==> src/rtl/jru_pkg.sv <==
// Shared definitions for the jump/branch resolution unit: funct3 classes,
// branch-pipe control entry and decode helpers.
package jru_pkg;

    localparam logic [2:0] F3_BEQ  = 3'b000;
    localparam logic [2:0] F3_BNE  = 3'b001;
    localparam logic [2:0] F3_JAL  = 3'b010;
    localparam logic [2:0] F3_JALR = 3'b011;
    localparam logic [2:0] F3_BLT  = 3'b100;
    localparam logic [2:0] F3_BGE  = 3'b101;
    localparam logic [2:0] F3_BLTU = 3'b110;
    localparam logic [2:0] F3_BGEU = 3'b111;

    // Control half of a pipe entry; the XLEN-wide target travels alongside it.
    typedef struct packed {
        logic       valid;
        logic [2:0] br_type;
    } br_ctrl_t;

    function automatic logic is_jump(input logic [2:0] funct3);
        return (funct3 == F3_JAL) || (funct3 == F3_JALR);
    endfunction

    function automatic logic br_cond(input logic [2:0] funct3, input logic zero,
                                     input logic bit_c);
        logic taken;
        taken = 1'b0;
        case (funct3)
            F3_BEQ:           taken = zero;
            F3_BNE:           taken = !zero;
            F3_BLT, F3_BLTU:  taken = bit_c;
            F3_BGE, F3_BGEU:  taken = !bit_c;
            default:          taken = 1'b0;
        endcase
        return taken;
    endfunction

endpackage

==> src/rtl/jru_branch_pipe.sv <==
// BR_DEPTH-deep shift pipe of in-flight conditional branches; entry 0 is the
// youngest, entry BR_DEPTH-1 is the tail whose condition is evaluated.
module jru_branch_pipe
    import jru_pkg::*;
#(
    parameter int XLEN     = 32,
    parameter int BR_DEPTH = 2
) (
    input  logic            clock,
    input  logic            reset,
    input  logic            enq,
    input  logic            squash,
    input  logic [2:0]      enq_type,
    input  logic [XLEN-1:0] enq_target,
    output logic            any_valid,
    output br_ctrl_t        tail_ctrl,
    output logic [XLEN-1:0] tail_target
);

    br_ctrl_t        ctrl_q   [BR_DEPTH];
    logic [XLEN-1:0] target_q [BR_DEPTH];

    // NOTE: targets are reset along with valids so newPC reads 0 after reset
    // instead of stale addresses from the discarded branches.
    always_ff @(posedge clock) begin
        if (reset) begin
            for (int i = 0; i < BR_DEPTH; i++) begin
                ctrl_q[i]   <= '0;
                target_q[i] <= '0;
            end
        end else begin
            ctrl_q[0].valid   <= enq && !squash;
            ctrl_q[0].br_type <= enq_type;
            target_q[0]       <= enq_target;
            for (int i = 1; i < BR_DEPTH; i++) begin
                ctrl_q[i].valid   <= ctrl_q[i-1].valid && !squash;
                ctrl_q[i].br_type <= ctrl_q[i-1].br_type;
                target_q[i]       <= target_q[i-1];
            end
        end
    end

    always_comb begin
        any_valid = 1'b0;
        for (int i = 0; i < BR_DEPTH; i++) begin
            any_valid = any_valid | ctrl_q[i].valid;
        end
    end

    assign tail_ctrl   = ctrl_q[BR_DEPTH-1];
    assign tail_target = target_q[BR_DEPTH-1];

endmodule

==> src/rtl/jump_resolve_unit.sv <==
// Branch/jump resolution beside execute: fetch redirect, flush pulses, decoder stall.
// Optional misaligned-target trapping is enabled by defining JRU_MISALIGN_TRAP_EN.
module jump_resolve_unit
    import jru_pkg::*;
#(
    parameter int XLEN      = 32,
    parameter int BR_DEPTH  = 2,
    parameter int HAZ_DEPTH = 2,
    parameter int REG_AW    = 6,
    parameter int PC_OFFSET = 8
) (
    input  logic              clock,
    input  logic              reset,
    input  logic              new_jmp,
    input  logic [2:0]        jmp_type,
    input  logic [REG_AW-1:0] jal_rs,
    input  logic [XLEN-1:0]   busJ,
    input  logic [REG_AW-1:0] rd,
    input  logic              bit_bus_C,
    input  logic              zero,
    input  logic [XLEN-1:0]   imm,
    input  logic [XLEN-1:0]   pc,
    output logic [XLEN-1:0]   newPC,
    output logic              ctrlFetch,
    output logic              reset_branch,
    output logic              reset_jal,
    output logic              halt,
    output logic              misalign_trap,
    output logic [XLEN-1:0]   misalign_addr
);

    logic [REG_AW-1:0] hist_q [HAZ_DEPTH];
    br_ctrl_t          tail_ctrl;
    logic [XLEN-1:0]   tail_target;
    logic [XLEN-1:0]   jmp_target;
    logic [XLEN-1:0]   sel_target;
    logic              any_valid;
    logic              jmp_issue;
    logic              jump_go;
    logic              br_taken;
    logic              rs_hit;
    logic              misaligned;

    jru_branch_pipe #(
        .XLEN     (XLEN),
        .BR_DEPTH (BR_DEPTH)
    ) u_pipe (
        .clock       (clock),
        .reset       (reset),
        .enq         (!reset && new_jmp && !is_jump(jmp_type)),
        .squash      (br_taken),
        .enq_type    (jmp_type),
        .enq_target  (pc + imm - XLEN'(PC_OFFSET)),
        .any_valid   (any_valid),
        .tail_ctrl   (tail_ctrl),
        .tail_target (tail_target)
    );

    // NOTE: every variable gets a default before the loop so no latch is inferred.
    always_comb begin
        rs_hit = 1'b0;
        for (int i = 0; i < HAZ_DEPTH; i++) begin
            if (jal_rs != '0 && hist_q[i] == jal_rs) rs_hit = 1'b1;
        end
    end

    // Reset gating keeps in-flight branches from redirecting while being discarded.
    assign br_taken  = !reset && tail_ctrl.valid && br_cond(tail_ctrl.br_type, zero, bit_bus_C);
    assign jmp_issue = !reset && new_jmp && is_jump(jmp_type);
    assign halt      = jmp_issue && (any_valid || rs_hit);
    assign jump_go   = jmp_issue && !halt;

`ifdef JRU_MISALIGN_TRAP_EN
    assign jmp_target = busJ + imm;
`else
    assign jmp_target = (jmp_type == F3_JALR) ? ((busJ + imm) & ~XLEN'(1)) : (busJ + imm);
`endif

    assign sel_target = (br_taken || !jump_go) ? tail_target : jmp_target;

`ifdef JRU_MISALIGN_TRAP_EN
    assign misaligned = (br_taken || jump_go) && (sel_target[1:0] != 2'b00);

    always_ff @(posedge clock) begin
        if (reset) begin
            misalign_trap <= 1'b0;
            misalign_addr <= '0;
        end else begin
            misalign_trap <= misaligned;
            if (misaligned) misalign_addr <= sel_target;
        end
    end
`else
    assign misaligned    = 1'b0;
    assign misalign_trap = 1'b0;
    assign misalign_addr = '0;
`endif

    assign newPC     = sel_target;
    assign ctrlFetch = (br_taken || jump_go) && !misaligned;

    // NOTE: state registers use non-blocking assignments so the shift reads old values.
    always_ff @(posedge clock) begin
        if (reset || br_taken) begin
            for (int i = 0; i < HAZ_DEPTH; i++) hist_q[i] <= '0;
        end else begin
            hist_q[0] <= jump_go ? rd : '0;
            for (int i = 1; i < HAZ_DEPTH; i++) hist_q[i] <= hist_q[i-1];
        end
    end

    // Flush pulses sample mid-cycle so the downstream stages see them before the next edge.
    always_ff @(negedge clock) begin
        if (reset) begin
            reset_branch <= 1'b0;
            reset_jal    <= 1'b0;
        end else begin
            reset_branch <= br_taken && !misaligned;
            reset_jal    <= jump_go && !misaligned;
        end
    end

endmodule

==> config.mk <==
export PLATFORM = asap7
export DESIGN_NAME = jump_resolve_unit
export DESIGN_NICKNAME = d
export VERILOG_FILES = /design/src/rtl/jru_pkg.sv /design/src/rtl/jru_branch_pipe.sv /design/src/rtl/jump_resolve_unit.sv
export SDC_FILE = /design/constraint.sdc
export NUM_CORES = 1
export LEC_CHECK = 0
export BUFFER_PORTS_ARGS = -buffer_cell BUFx2_ASAP7_75t_R
export CAP_MARGIN = 20
export CORE_UTILIZATION = 58
export CORNER = TC
export CTS_CLUSTER_SIZE = 25
export DETAILED_ROUTE_END_ITERATION = 12
export PLACE_DENSITY = 0.83
export REMOVE_ABC_BUFFERS = 1
export SLEW_MARGIN = 20
export SYNTH_ARGS = -nofsm -noshare
export SYNTH_HDL_FRONTEND = slang
export SYNTH_SLANG_ARGS = --single-unit
==> constraint.sdc <==
# times in ps, capacitances in fF
create_clock -name clock -period 550 [get_ports clock]
set_clock_uncertainty 15 [all_clocks]
set_input_delay 110 -clock clock [delete_from_list [all_inputs] [get_ports clock]]
set_output_delay 110 -clock clock [all_outputs]
set_load 1 [all_outputs]
; After elaboration in Yosys (flattened, before gate mapping)
; Memory sizes are Yosys's and may differ from the RTL's.
; Cells that the tools add are included.
[totals]
memories = 3
output_inout_bits = 69
register_bits = 2
in_bits = 116
ramBits = 84
word_cells = 73
[mem_list]
columns = memory, depth, word_bits, read_ports, rd_ports_with_merged_regs, write_ports, line_no
row1 = u_pipe.target_q, 2, 32, 2, 0, 2, jru_branch_pipe.sv:21  ; logic [XLEN-1:0] target_q [BR_DEPTH];
row2 = hist_q, 2, 6, 2, 0, 2, jump_resolve_unit.sv:32  ; logic [REG_AW-1:0] hist_q [HAZ_DEPTH];
row3 = u_pipe.ctrl_q, 2, 4, 2, 0, 2, jru_branch_pipe.sv:20  ; br_ctrl_t ctrl_q [BR_DEPTH];
[classes]
addsub = 3
n_bitwise = 9
mux = 20
reduce_logical = 27
eq_ne = 9
[ops]
columns = op, count
row1 = $mux 32, 3
row2 = $add 32x32->32, 2
row3 = $sub 32x4->32 const B, 1
row4 = $mux 6, 3
row5 = $eq 3x3->1 const B, 4
row6 = $eq 6x6->1, 2
row7 = $logic_and 1x1->1, 11
row8 = $mux 1, 11
row9 = $or 1x1->1, 9
row10 = $logic_not 1->1, 7
row11 = $eq 3x2->1 const B, 2
row12 = $mux 3, 2
row13 = $reduce_bool 6->1, 1
row14 = $logic_or 1x1->1, 5
row15 = $pmux 1 s4, 1
row16 = $reduce_or 2->1, 2
row17 = $eq 3x1->1 const B, 1
row18 = $logic_not 3->1, 1

; Longest topological paths before layout
; Gate-level depths: netlist of the first run.
; An unclocked memory read counts as a cell.
[depth]
word_depth = 12
mapped_depth = 10
mapped_depth_nobuf = 10

; By module
; Synthesis of the first run repeated with hierarchy kept, for this count alone.
[hier_totals]
cells_unflattened = 1144
hier_area_um2 = 137.037
[by_module_without_submodules]
columns = module, area_per_inst_um2, seq_area_each_um2, instances, cells_per_inst
row1 = jump_resolve_unit, 102.235, 4.082, 1, 921
row2 = jru_branch_pipe, 34.802, 20.995, 1, 223

==> results.json, run 1 <==
{
  "status": "complete, but fails checks",
  "violations": "negative setup slack",
  "hp-class": "flip-flop to flip-flop",
  "slew_headroom_pct": 37.1,
  "peakVddDrop_mv": 1.91,
  "grt_start_max_net_pins": 45,
  "routed_via_density": 7.37,
  "p_sw_share_pct": 34.2,
  "critPathKind": "flip-flop to output pin",
  "synth-simple-area-share_pct": 29.1,
  "die_y_um": 17.2,
  "syn_avg_cell_area_um2": 0.122,
  "synth_adder_area_share_pct": 3.07,
  "synth-compound-area-share_pct": 22.5,
  "crit_path_max_fanout": 1,
  "drive_above_1_share_pct": 52.2,
  "antenna_cells": 0,
  "routedWlPerCell_um": 2.01,
  "detail-route-antenna-nets": 0,
  "total_power_mw": 0.671,
  "worst_slew_pin_slew_ps": 201,
  "ff2ff_path_depth": 6,
  "slowest_delay_ps": 61,
  "initial_utilization_pct": 59.5,
  "drv_cap": 0,
  "placed_area_um2": 145,
  "synth_top_area_cell": "DFFHQNx1",
  "crit_chain": "INVx1, BUFx3",
  "synthFlopType": "DFFHQNx1",
  "dieArea_um2": 295,
  "clock-root-buffer": "BUFx4",
  "place.gp.congestion": 0.582,
  "die_w_um": 17.2,
  "clk_latency_ps": 67,
  "synth-seq-cells": 86,
  "clock_path_buffers": 2,
  "hp-start": "u_pipe.target_q[0][12]",
  "clock-sinks": 86,
  "syn2layout_area_growth_pct": 10.7,
  "ys_top_cells_by_area": "DFFHQNx1 18%, XOR2x2 11%, AND2x2 9.3%",
  "rsz0062_at_grt": "true",
  "drc": 0,
  "netlist_area_um2": 134,
  "io_buffers": 151,
  "setup_ws_ps": -9.95,
  "reg2reg_from": "hist_q[0][5]",
  "p_int_mw": 0.441,
  "routed_wl_mm": 2.72,
  "p_seq_share_pct": 33.3,
  "power_frac_comb_pct": 50.2,
  "core_um2": 225,
  "instances_no_fill": 1356,
  "r2r_slack_ps": 44,
  "htree_num_levels": 3,
  "grt_overflow": 0,
  "final_hold_viol_count": 0,
  "cp_slowest_cell": "DFFLQNx1",
  "drtPass1Iterations": 4,
  "seq_area_frac_synth_pct": 18.8,
  "dp_cells": 1336,
  "clk_pin_slew_worst_paths_ps": 28,
  "yosysWarnings": 1,
  "path_delay_family": "flip-flops",
  "required_ps": 425,
  "synth-xor-area-share_pct": 21.2,
  "arrival_ps": 435,
  "cts_tree": "done",
  "final_common_cell": "BUFx2",
  "power_density_nw_per_um2": 4540,
  "pwr-share-clk_pct": 16.5,
  "finalMaxSlewViolations": 0,
  "setup_viol": 2,
  "yosys.cell_types.count": 46,
  "p_leak_nw": 119,
  "start_kind": "flip-flop",
  "synth_comb_area_leader": "simple AND/OR/NAND/NOR gates",
  "cts_buffers": 9,
  "async_flop_share_pct": 0,
  "dp_hpwl_mm": 2.38,
  "ios": 185,
  "endpoint_kind": "output pin",
  "drt-initial-drc-count": 203,
  "rows": 55,
  "cp-startpoint": "reset_jal",
  "track_usage_pct": 11.0,
  "min_to": "u_pipe.target_q[0][44]",
  "synth_top_area_share_pct": 18.3,
  "path_buf_inv": 2,
  "num_vias": 9995,
  "final_nets": 1359,
  "setup_tns_ps": -15.3,
  "grt_pass1_vias": 9249,
  "grt_pass1_wl_mm": 4.29,
  "power_switching_mw": 0.230,
  "synthCells": 1096,
  "layout_common_cells": "143 x BUFx2, 141 x AND2x2, 138 x AO21x1",
  "design_area_um2": 148,
  "r2r-end": "reset_jal",
  "worstHoldPathCells": 1
}
## sequential cells by signal (all words and copies together) (netlist names)
signal           count
u_pipe.target_q     64
reset_jal            1
u_pipe.ctrl_q        8
reset_branch         1
hist_q              12
## how the worst max path moves through the flow
stage	to	slack, ps	cells past startpoint
floorplan	reset_jal	-307	6
global placement	reset_jal	-23	7
detailed placement	reset_jal	-28	7
CTS	reset_jal	-13	2
global route	reset_jal	-19	2
finish	reset_jal	-10	2
## cell type report
class / count / area, µm²
multi-input combinational: 915 / 101
fill: 1226 / 76.7
sequential: 86 / 25.1
timing repair buffer: 181 / 14.0
tap: 110 / 3.21
tie: 33 / 1.44
clock buffer: 10 / 1.04
clock inverter: 6 / 0.875
inverter: 15 / 0.656
## metal layers
metal / GRT usage (%) / vias up / wire [µm]
M7: 0 / - / 0
M5: 4.40 / 2 / 154
M4: 2.19 / 140 / 285
M3: 22.4 / 584 / 1310
M1: - / 3995 / -
M6: 0 / 0 / 0
M2: 24.4 / 5274 / 970
## synth_stat cells (all sizes together) (6+ instances only)
master / number
BUF: 79
NOR2: 86
OA211: 11
OR3: 24
AND3: 59
AND2: 142
OA31: 6
AO21: 144
NAND2: 51
AO32: 9
OA21: 43
AO221: 12
MAJ: 28
AND4: 24
DFFHQN: 84
AOI21: 16
OAI21: 10
INV: 15
XNOR2: 82
OR2: 35
XOR2: 94
## timing repair
action                     CTS  global route
hold endpoints to repair     0             0
gates resized for setup      9             9
pin swaps                   10            11
setup endpoints to repair   11            23
hold buffers                 0             0
setup buffers                2             2
## power by group through the flow
stage | Clock (mW) | Sequential [mW] | Combinational (mW)
detailed placement | 0 | 0.231 | 0.333
floorplan | 0 | 0.230 | 0.262
global placement | 0 | 0.231 | 0.331
CTS | 0.113 | 0.223 | 0.335
global route | 0.119 | 0.224 | 0.351
finish | 0.111 | 0.223 | 0.337
## through the flow
step	utilization (%)	hold WS, ps	setup WS, ps
after floorplan	-	29.9	-307
after global placement	64.6	30.2	-22.8
final	65.8	29.7	-9.95
after global routing	65.8	29.3	-18.7
after detailed placement	64.6	32.5	-27.8
after CTS	65.6	29.0	-13.3
## kinds of logic (layout without fill, tap and decap cells)
| family | Yosys count | after routing |
|---|---|---|
| AOI/OAI and AO/OA | 274 | 274 |
| xor gates and xnor gates | 176 | 176 |
| adders and majority gates | 30 | 30 |
| buffers and inverters | 94 | 212 |
| DFF | 86 | 86 |
| other | 1 | 33 |
| and+or+nand+nor | 435 | 435 |
No activity file was read; power rests on OpenSTA's default activity.
==> run 2: changes to the inputs <==
--- a/config.mk
+++ b/config.mk
@@ -7,11 +7,10 @@
 export LEC_CHECK = 0
 export BUFFER_PORTS_ARGS = -buffer_cell BUFx2_ASAP7_75t_R
 export CAP_MARGIN = 20
-export CORE_UTILIZATION = 58
+export CORE_UTILIZATION = 30
 export CORNER = TC
 export CTS_CLUSTER_SIZE = 25
 export DETAILED_ROUTE_END_ITERATION = 12
-export PLACE_DENSITY = 0.83
 export REMOVE_ABC_BUFFERS = 1
 export SLEW_MARGIN = 20
 export SYNTH_ARGS = -nofsm -noshare
==> results.json, run 2 (synthesized netlist as in run 1, its figures left out) <==
{
  "largest_reg_flops": 64,
  "path_delay_family": "flip-flops",
  "crit_chain": "INVx1, BUFx3",
  "reg2reg_from": "hist_q[0][1]",
  "clock-sinks": 86,
  "required_ps": 425,
  "crit_path_max_fanout": 1,
  "track_usage_pct": 7.16,
  "endpoint": "reset_jal",
  "p_leak_nw": 121,
  "whs_ps": 24.5,
  "top_regs": "u_pipe.target_q: 64 flops, hist_q: 12 flops, u_pipe.ctrl_q: 8 flops",
  "clock_path_buffers": 2,
  "cp.depth": 2,
  "cts_tree": "done",
  "detail-route-antenna-nets": 0,
  "routed_via_density": 7.07,
  "clock-root-buffer": "BUFx4",
  "m3_length_mm": 1.46,
  "htree_num_levels": 3,
  "layout_common_cells": "144 x BUFx2, 141 x AND2x2, 139 x AO21x1",
  "clk_pin_slew_worst_paths_ps": 34,
  "ios": 185,
  "setup_ws_ps": -7.92,
  "r2r-end": "reset_jal",
  "dieArea_um2": 534,
  "grt_pass1_vias": 9291,
  "final_common_cell": "BUFx2",
  "final_hold_viol_count": 0,
  "drv_cap": 0,
  "endpoint_kind": "output pin",
  "die_w_um": 23.1,
  "drtPass1Iterations": 4,
  "clk_latency_ps": 67,
  "grt_overflow": 0,
  "fillers": 2125,
  "slowest_delay_ps": 58,
  "routedWlPerCell_um": 2.30,
  "initial_utilization_pct": 30.5,
  "place.gp.congestion": 0.577,
  "die_y_um": 23.1,
  "hp-class": "flip-flop to flip-flop",
  "cp_slowest_cell": "DFFLQNx1",
  "drt-initial-drc-count": 152,
  "finalMaxSlewViolations": 0,
  "num_vias": 9954,
  "cts_hold_buf": 0,
  "violations": "negative setup slack",
  "ff2ff_path_depth": 6,
  "peakVddDrop_mv": 1.62,
  "setup_viol": 2,
  "cp-startpoint": "reset_jal",
  "m2Wirelength_mm": 1.29,
  "power_density_nw_per_um2": 4630,
  "path_buf_inv": 2,
  "rsz0062_at_grt": "true",
  "final_nets": 1366,
  "placed_area_um2": 147,
  "critPathKind": "flip-flop to output pin",
  "core_um2": 438,
  "routed_wl_mm": 3.23,
  "slew_headroom_pct": 62.7,
  "grt_pass1_wl_mm": 4.79,
  "rows": 77,
  "design_area_um2": 150,
  "r2r_slack_ps": 37,
  "arrival_ps": 433,
  "cts_buffers": 9,
  "io_buffers": 151,
  "drive_above_1_share_pct": 52.4,
  "dp_hpwl_mm": 2.84,
  "worst_slew_pin_slew_ps": 119,
  "antenna_cells": 0,
  "syn2layout_area_growth_pct": 12.6,
  "drc": 0,
  "grt_start_max_net_pins": 37,
  "start_kind": "flip-flop",
  "status": "complete, but fails checks",
  "regMostFlops": "u_pipe.target_q",
  "wl_m4_um": 254
}
run 2: worst reg2reg max path, stage by stage (launching register included):
cell	delay [ps]
DFFHQNx1	63
XOR2x2	39
AND4x1	29
AO22x1	23
AO21x1	22
OR4x1	24
INVx1	13
run 2: report_power, final:
| group | switching [mW] | total [mW] | internal, mW | leakage, nW |
|---|---|---|---|---|
| sequential | 0.00894 | 0.223 | 0.214 | 19.3 |
| clock | 0.0693 | 0.132 | 0.0628 | 2.71 |
| combinational | 0.152 | 0.340 | 0.188 | 99.4 |
run 2: worst min path at each step:
stage | slack [ps] | start | cells after the start | to
after floorplan | 30 | u_pipe.target_q[0][17] | 1 | u_pipe.target_q[0][49]
after global placement | 31 | u_pipe.target_q[0][17] | 1 | u_pipe.target_q[0][49]
after detailed placement | 31 | u_pipe.target_q[0][17] | 1 | u_pipe.target_q[0][49]
after CTS | 28 | u_pipe.target_q[0][17] | 1 | u_pipe.target_q[0][49]
after global routing | 27 | u_pipe.target_q[0][22] | 1 | u_pipe.target_q[0][54]
final | 24 | u_pipe.target_q[0][22] | 1 | u_pipe.target_q[0][54]
run 2: per-stage QoR:
stage | worst slack [ps] | instances | TNS [ps] | power, mW | utilization, %
5_1_grt | -19.3 | 1407 | -37.7 | 0.721 | 34.3
3_5_place_dp | -25.9 | 1390 | -108 | 0.571 | 33.6
4_1_cts | -13.8 | 1406 | -22.9 | 0.699 | 34.2
3_3_place_gp | -24.9 | 1390 | -108 | 0.570 | 33.6
6_report | -7.92 | 1407 | -12.3 | 0.696 | 34.3
2_1_floorplan | -307 | 1049 | -2780 | 0.492 | -
run 2: final cells by class:
class	instances	area (µm²)	area share [%]
Timing Repair Buffer	188	14.9	9.93
Multi-Input combinational cell	915	101	67.5
Sequential cell	86	25.1	16.7
Clock buffer	12	1.68	1.12
Tie cell	33	1.44	0.960
Inverter	15	0.656	0.436
Clock inverter	4	0.598	0.398
Tap cell	154	4.49	2.99
run 2: per-layer routing:
| layer | vias to the layer above | global-route usage, % | share of wire [%] |
|---|---|---|---|
| M1 | 4006 | - | - |
| M2 | 5340 | 16.2 | 40 |
| M3 | 460 | 13.5 | 45 |
| M4 | 148 | 2.08 | 7.9 |
| M5 | 0 | 3.36 | 6.8 |
| M6 | 0 | 0 | 0 |
| M7 | - | 0 | 0 |
run 2: timing repair:
item                       4_1_cts  5_1_grt
gates resized for setup         10       10
setup buffers                    0        1
pin swaps                       10        5
setup endpoints to repair       11       16
==> run 3: changes to the inputs <==
--- a/config.mk
+++ b/config.mk
@@ -11,6 +11,7 @@
 export CORNER = TC
 export CTS_CLUSTER_SIZE = 25
 export DETAILED_ROUTE_END_ITERATION = 12
+export PLACE_DENSITY = 0.48
 export REMOVE_ABC_BUFFERS = 1
 export SLEW_MARGIN = 20
 export SYNTH_ARGS = -nofsm -noshare
==> results.json, run 3 (synthesized netlist as in run 1, its figures left out) <==
{
  "largest_reg_flops": 64,
  "crit_chain": "INVx1, BUFx3",
  "setup_viol": 2,
  "cp.depth": 2,
  "htree_num_levels": 3,
  "clock_path_buffers": 2,
  "drtPass1Iterations": 3,
  "min_to": "u_pipe.target_q[0][58]",
  "die_y_um": 23.1,
  "core_um2": 438,
  "path_delay_family": "flip-flops",
  "cp_slowest_cell": "DFFLQNx1",
  "violations": "negative setup slack",
  "multi_input_area_um2": 102,
  "clock-root-buffer": "BUFx4",
  "routedWlPerCell_um": 2.41,
  "dp_worst_setup_slack_ps": -26.9,
  "start_kind": "flip-flop",
  "top_regs": "u_pipe.target_q: 64 flops, hist_q: 12 flops, u_pipe.ctrl_q: 8 flops",
  "track_usage_pct": 7.52,
  "power_frac_comb_pct": 48.4,
  "power_density_nw_per_um2": 4690,
  "dp_hpwl_mm": 2.95,
  "power_switching_mw": 0.234,
  "ff2ff_path_depth": 6,
  "setup_ws_ps": -10.6,
  "arrival_ps": 436,
  "ios": 185,
  "r2r_slack_ps": 44,
  "clk_pin_slew_worst_paths_ps": 33,
  "place.gp.congestion": 0.577,
  "fillers": 2167,
  "cts_tree": "done",
  "rsz0062_at_grt": "true",
  "path_buf_inv": 2,
  "layout_common_cells": "145 x BUFx2, 141 x AND2x2, 139 x AO21x1",
  "slowest_delay_ps": 59,
  "endpoint_kind": "output pin",
  "reg2reg_from": "hist_q[0][1]",
  "p_leak_nw": 123,
  "p_seq_share_pct": 31.5,
  "routed_via_density": 7.04,
  "slew_headroom_pct": 41.3,
  "drv_cap": 0,
  "die_w_um": 23.1,
  "pwr-share-clk_pct": 20.1,
  "regArea_um2": 25.1,
  "p_sw_share_pct": 33.1,
  "routed_wl_mm": 3.40,
  "drive_above_1_share_pct": 52.7,
  "peakVddDrop_mv": 1.66,
  "hp-class": "flip-flop to flip-flop",
  "initial_utilization_pct": 30.5,
  "final_hold_viol_count": 0,
  "grt_overflow": 0,
  "grt_start_max_net_pins": 45,
  "total_power_mw": 0.709,
  "hp-start": "u_pipe.target_q[0][26]",
  "finalMaxSlewViolations": 0,
  "grt_pass1_vias": 9260,
  "rows": 77,
  "cts_buffers": 9,
  "worst_slew_pin_slew_ps": 188,
  "dieArea_um2": 534,
  "final_nets": 1371,
  "io_buffers": 151,
  "drc": 0,
  "detail-route-antenna-nets": 0,
  "final_common_cell": "BUFx2",
  "cts_hold_buf": 0,
  "critPathKind": "flip-flop to output pin",
  "required_ps": 425,
  "crit_path_max_fanout": 1,
  "whs_ps": 24.9,
  "p_int_mw": 0.474,
  "status": "complete, but fails checks",
  "r2r-end": "reset_jal",
  "num_vias": 9938,
  "clk_latency_ps": 67,
  "syn2layout_area_growth_pct": 13.2,
  "clock-sinks": 86,
  "regMostFlops": "u_pipe.target_q",
  "worstHoldPathCells": 1,
  "grt_pass1_wl_mm": 5.00,
  "drt-initial-drc-count": 205,
  "antenna_cells": 0
}
## run 3: layout make-up
class	instances	share of cell area, %
tie	33	0.955
inverter	15	0.434
timing repair buffer	193	10.2
multi-input combinational	915	67.3
clock inverter	4	0.386
tap	154	2.97
clock buffer	12	1.23
sequential	86	16.6
## run 3: worst max-delay path by stage
stage / start / to
2_1_floorplan: jal_rs[2] / reset_jal
3_5_place_dp: jal_rs[5] / reset_jal
3_3_place_gp: jal_rs[2] / reset_jal
5_1_grt: reset_jal / reset_jal
6_report: reset_jal / reset_jal
4_1_cts: reset_jal / reset_jal
## run 3: power groups by stage
stage                     logic (mW)  clock network, mW  registers (mW)
after global routing           0.361              0.151           0.225
after CTS                      0.344              0.145           0.224
final                          0.343              0.142           0.224
after global placement         0.342                  0           0.232
after floorplan                0.262                  0           0.230
after detailed placement       0.342                  0           0.232
## run 3: metal layers
layer	GRT usage, %	vias up	routed length (µm)
M1	-	4019	-
M7	0	-	0
M2	18.2	5363	1490
M5	2.90	0	187
M6	0	0	0
M4	1.56	146	189
M3	14.1	410	1530
## run 3: timing repair
| item | in CTS | in global routing |
|---|---|---|
| pin swaps | 12 | 5 |
| endpoints found under the setup margin | 15 | 27 |
| gates resized for setup | 11 | 11 |
| setup buffers | 2 | 5 |
| cloned | 0 | 1 |
## run 3: stage by stage
stage                     area (µm²)  instances  setup TNS [ps]  util (%)
after floorplan                  129       1049           -2780         -
after global placement           147       1388            -121      33.6
after detailed placement         147       1388            -128      33.6
after CTS                        150       1406           -24.3      34.3
after global routing             151       1412           -47.2      34.5
final                            151       1412           -16.7      34.5
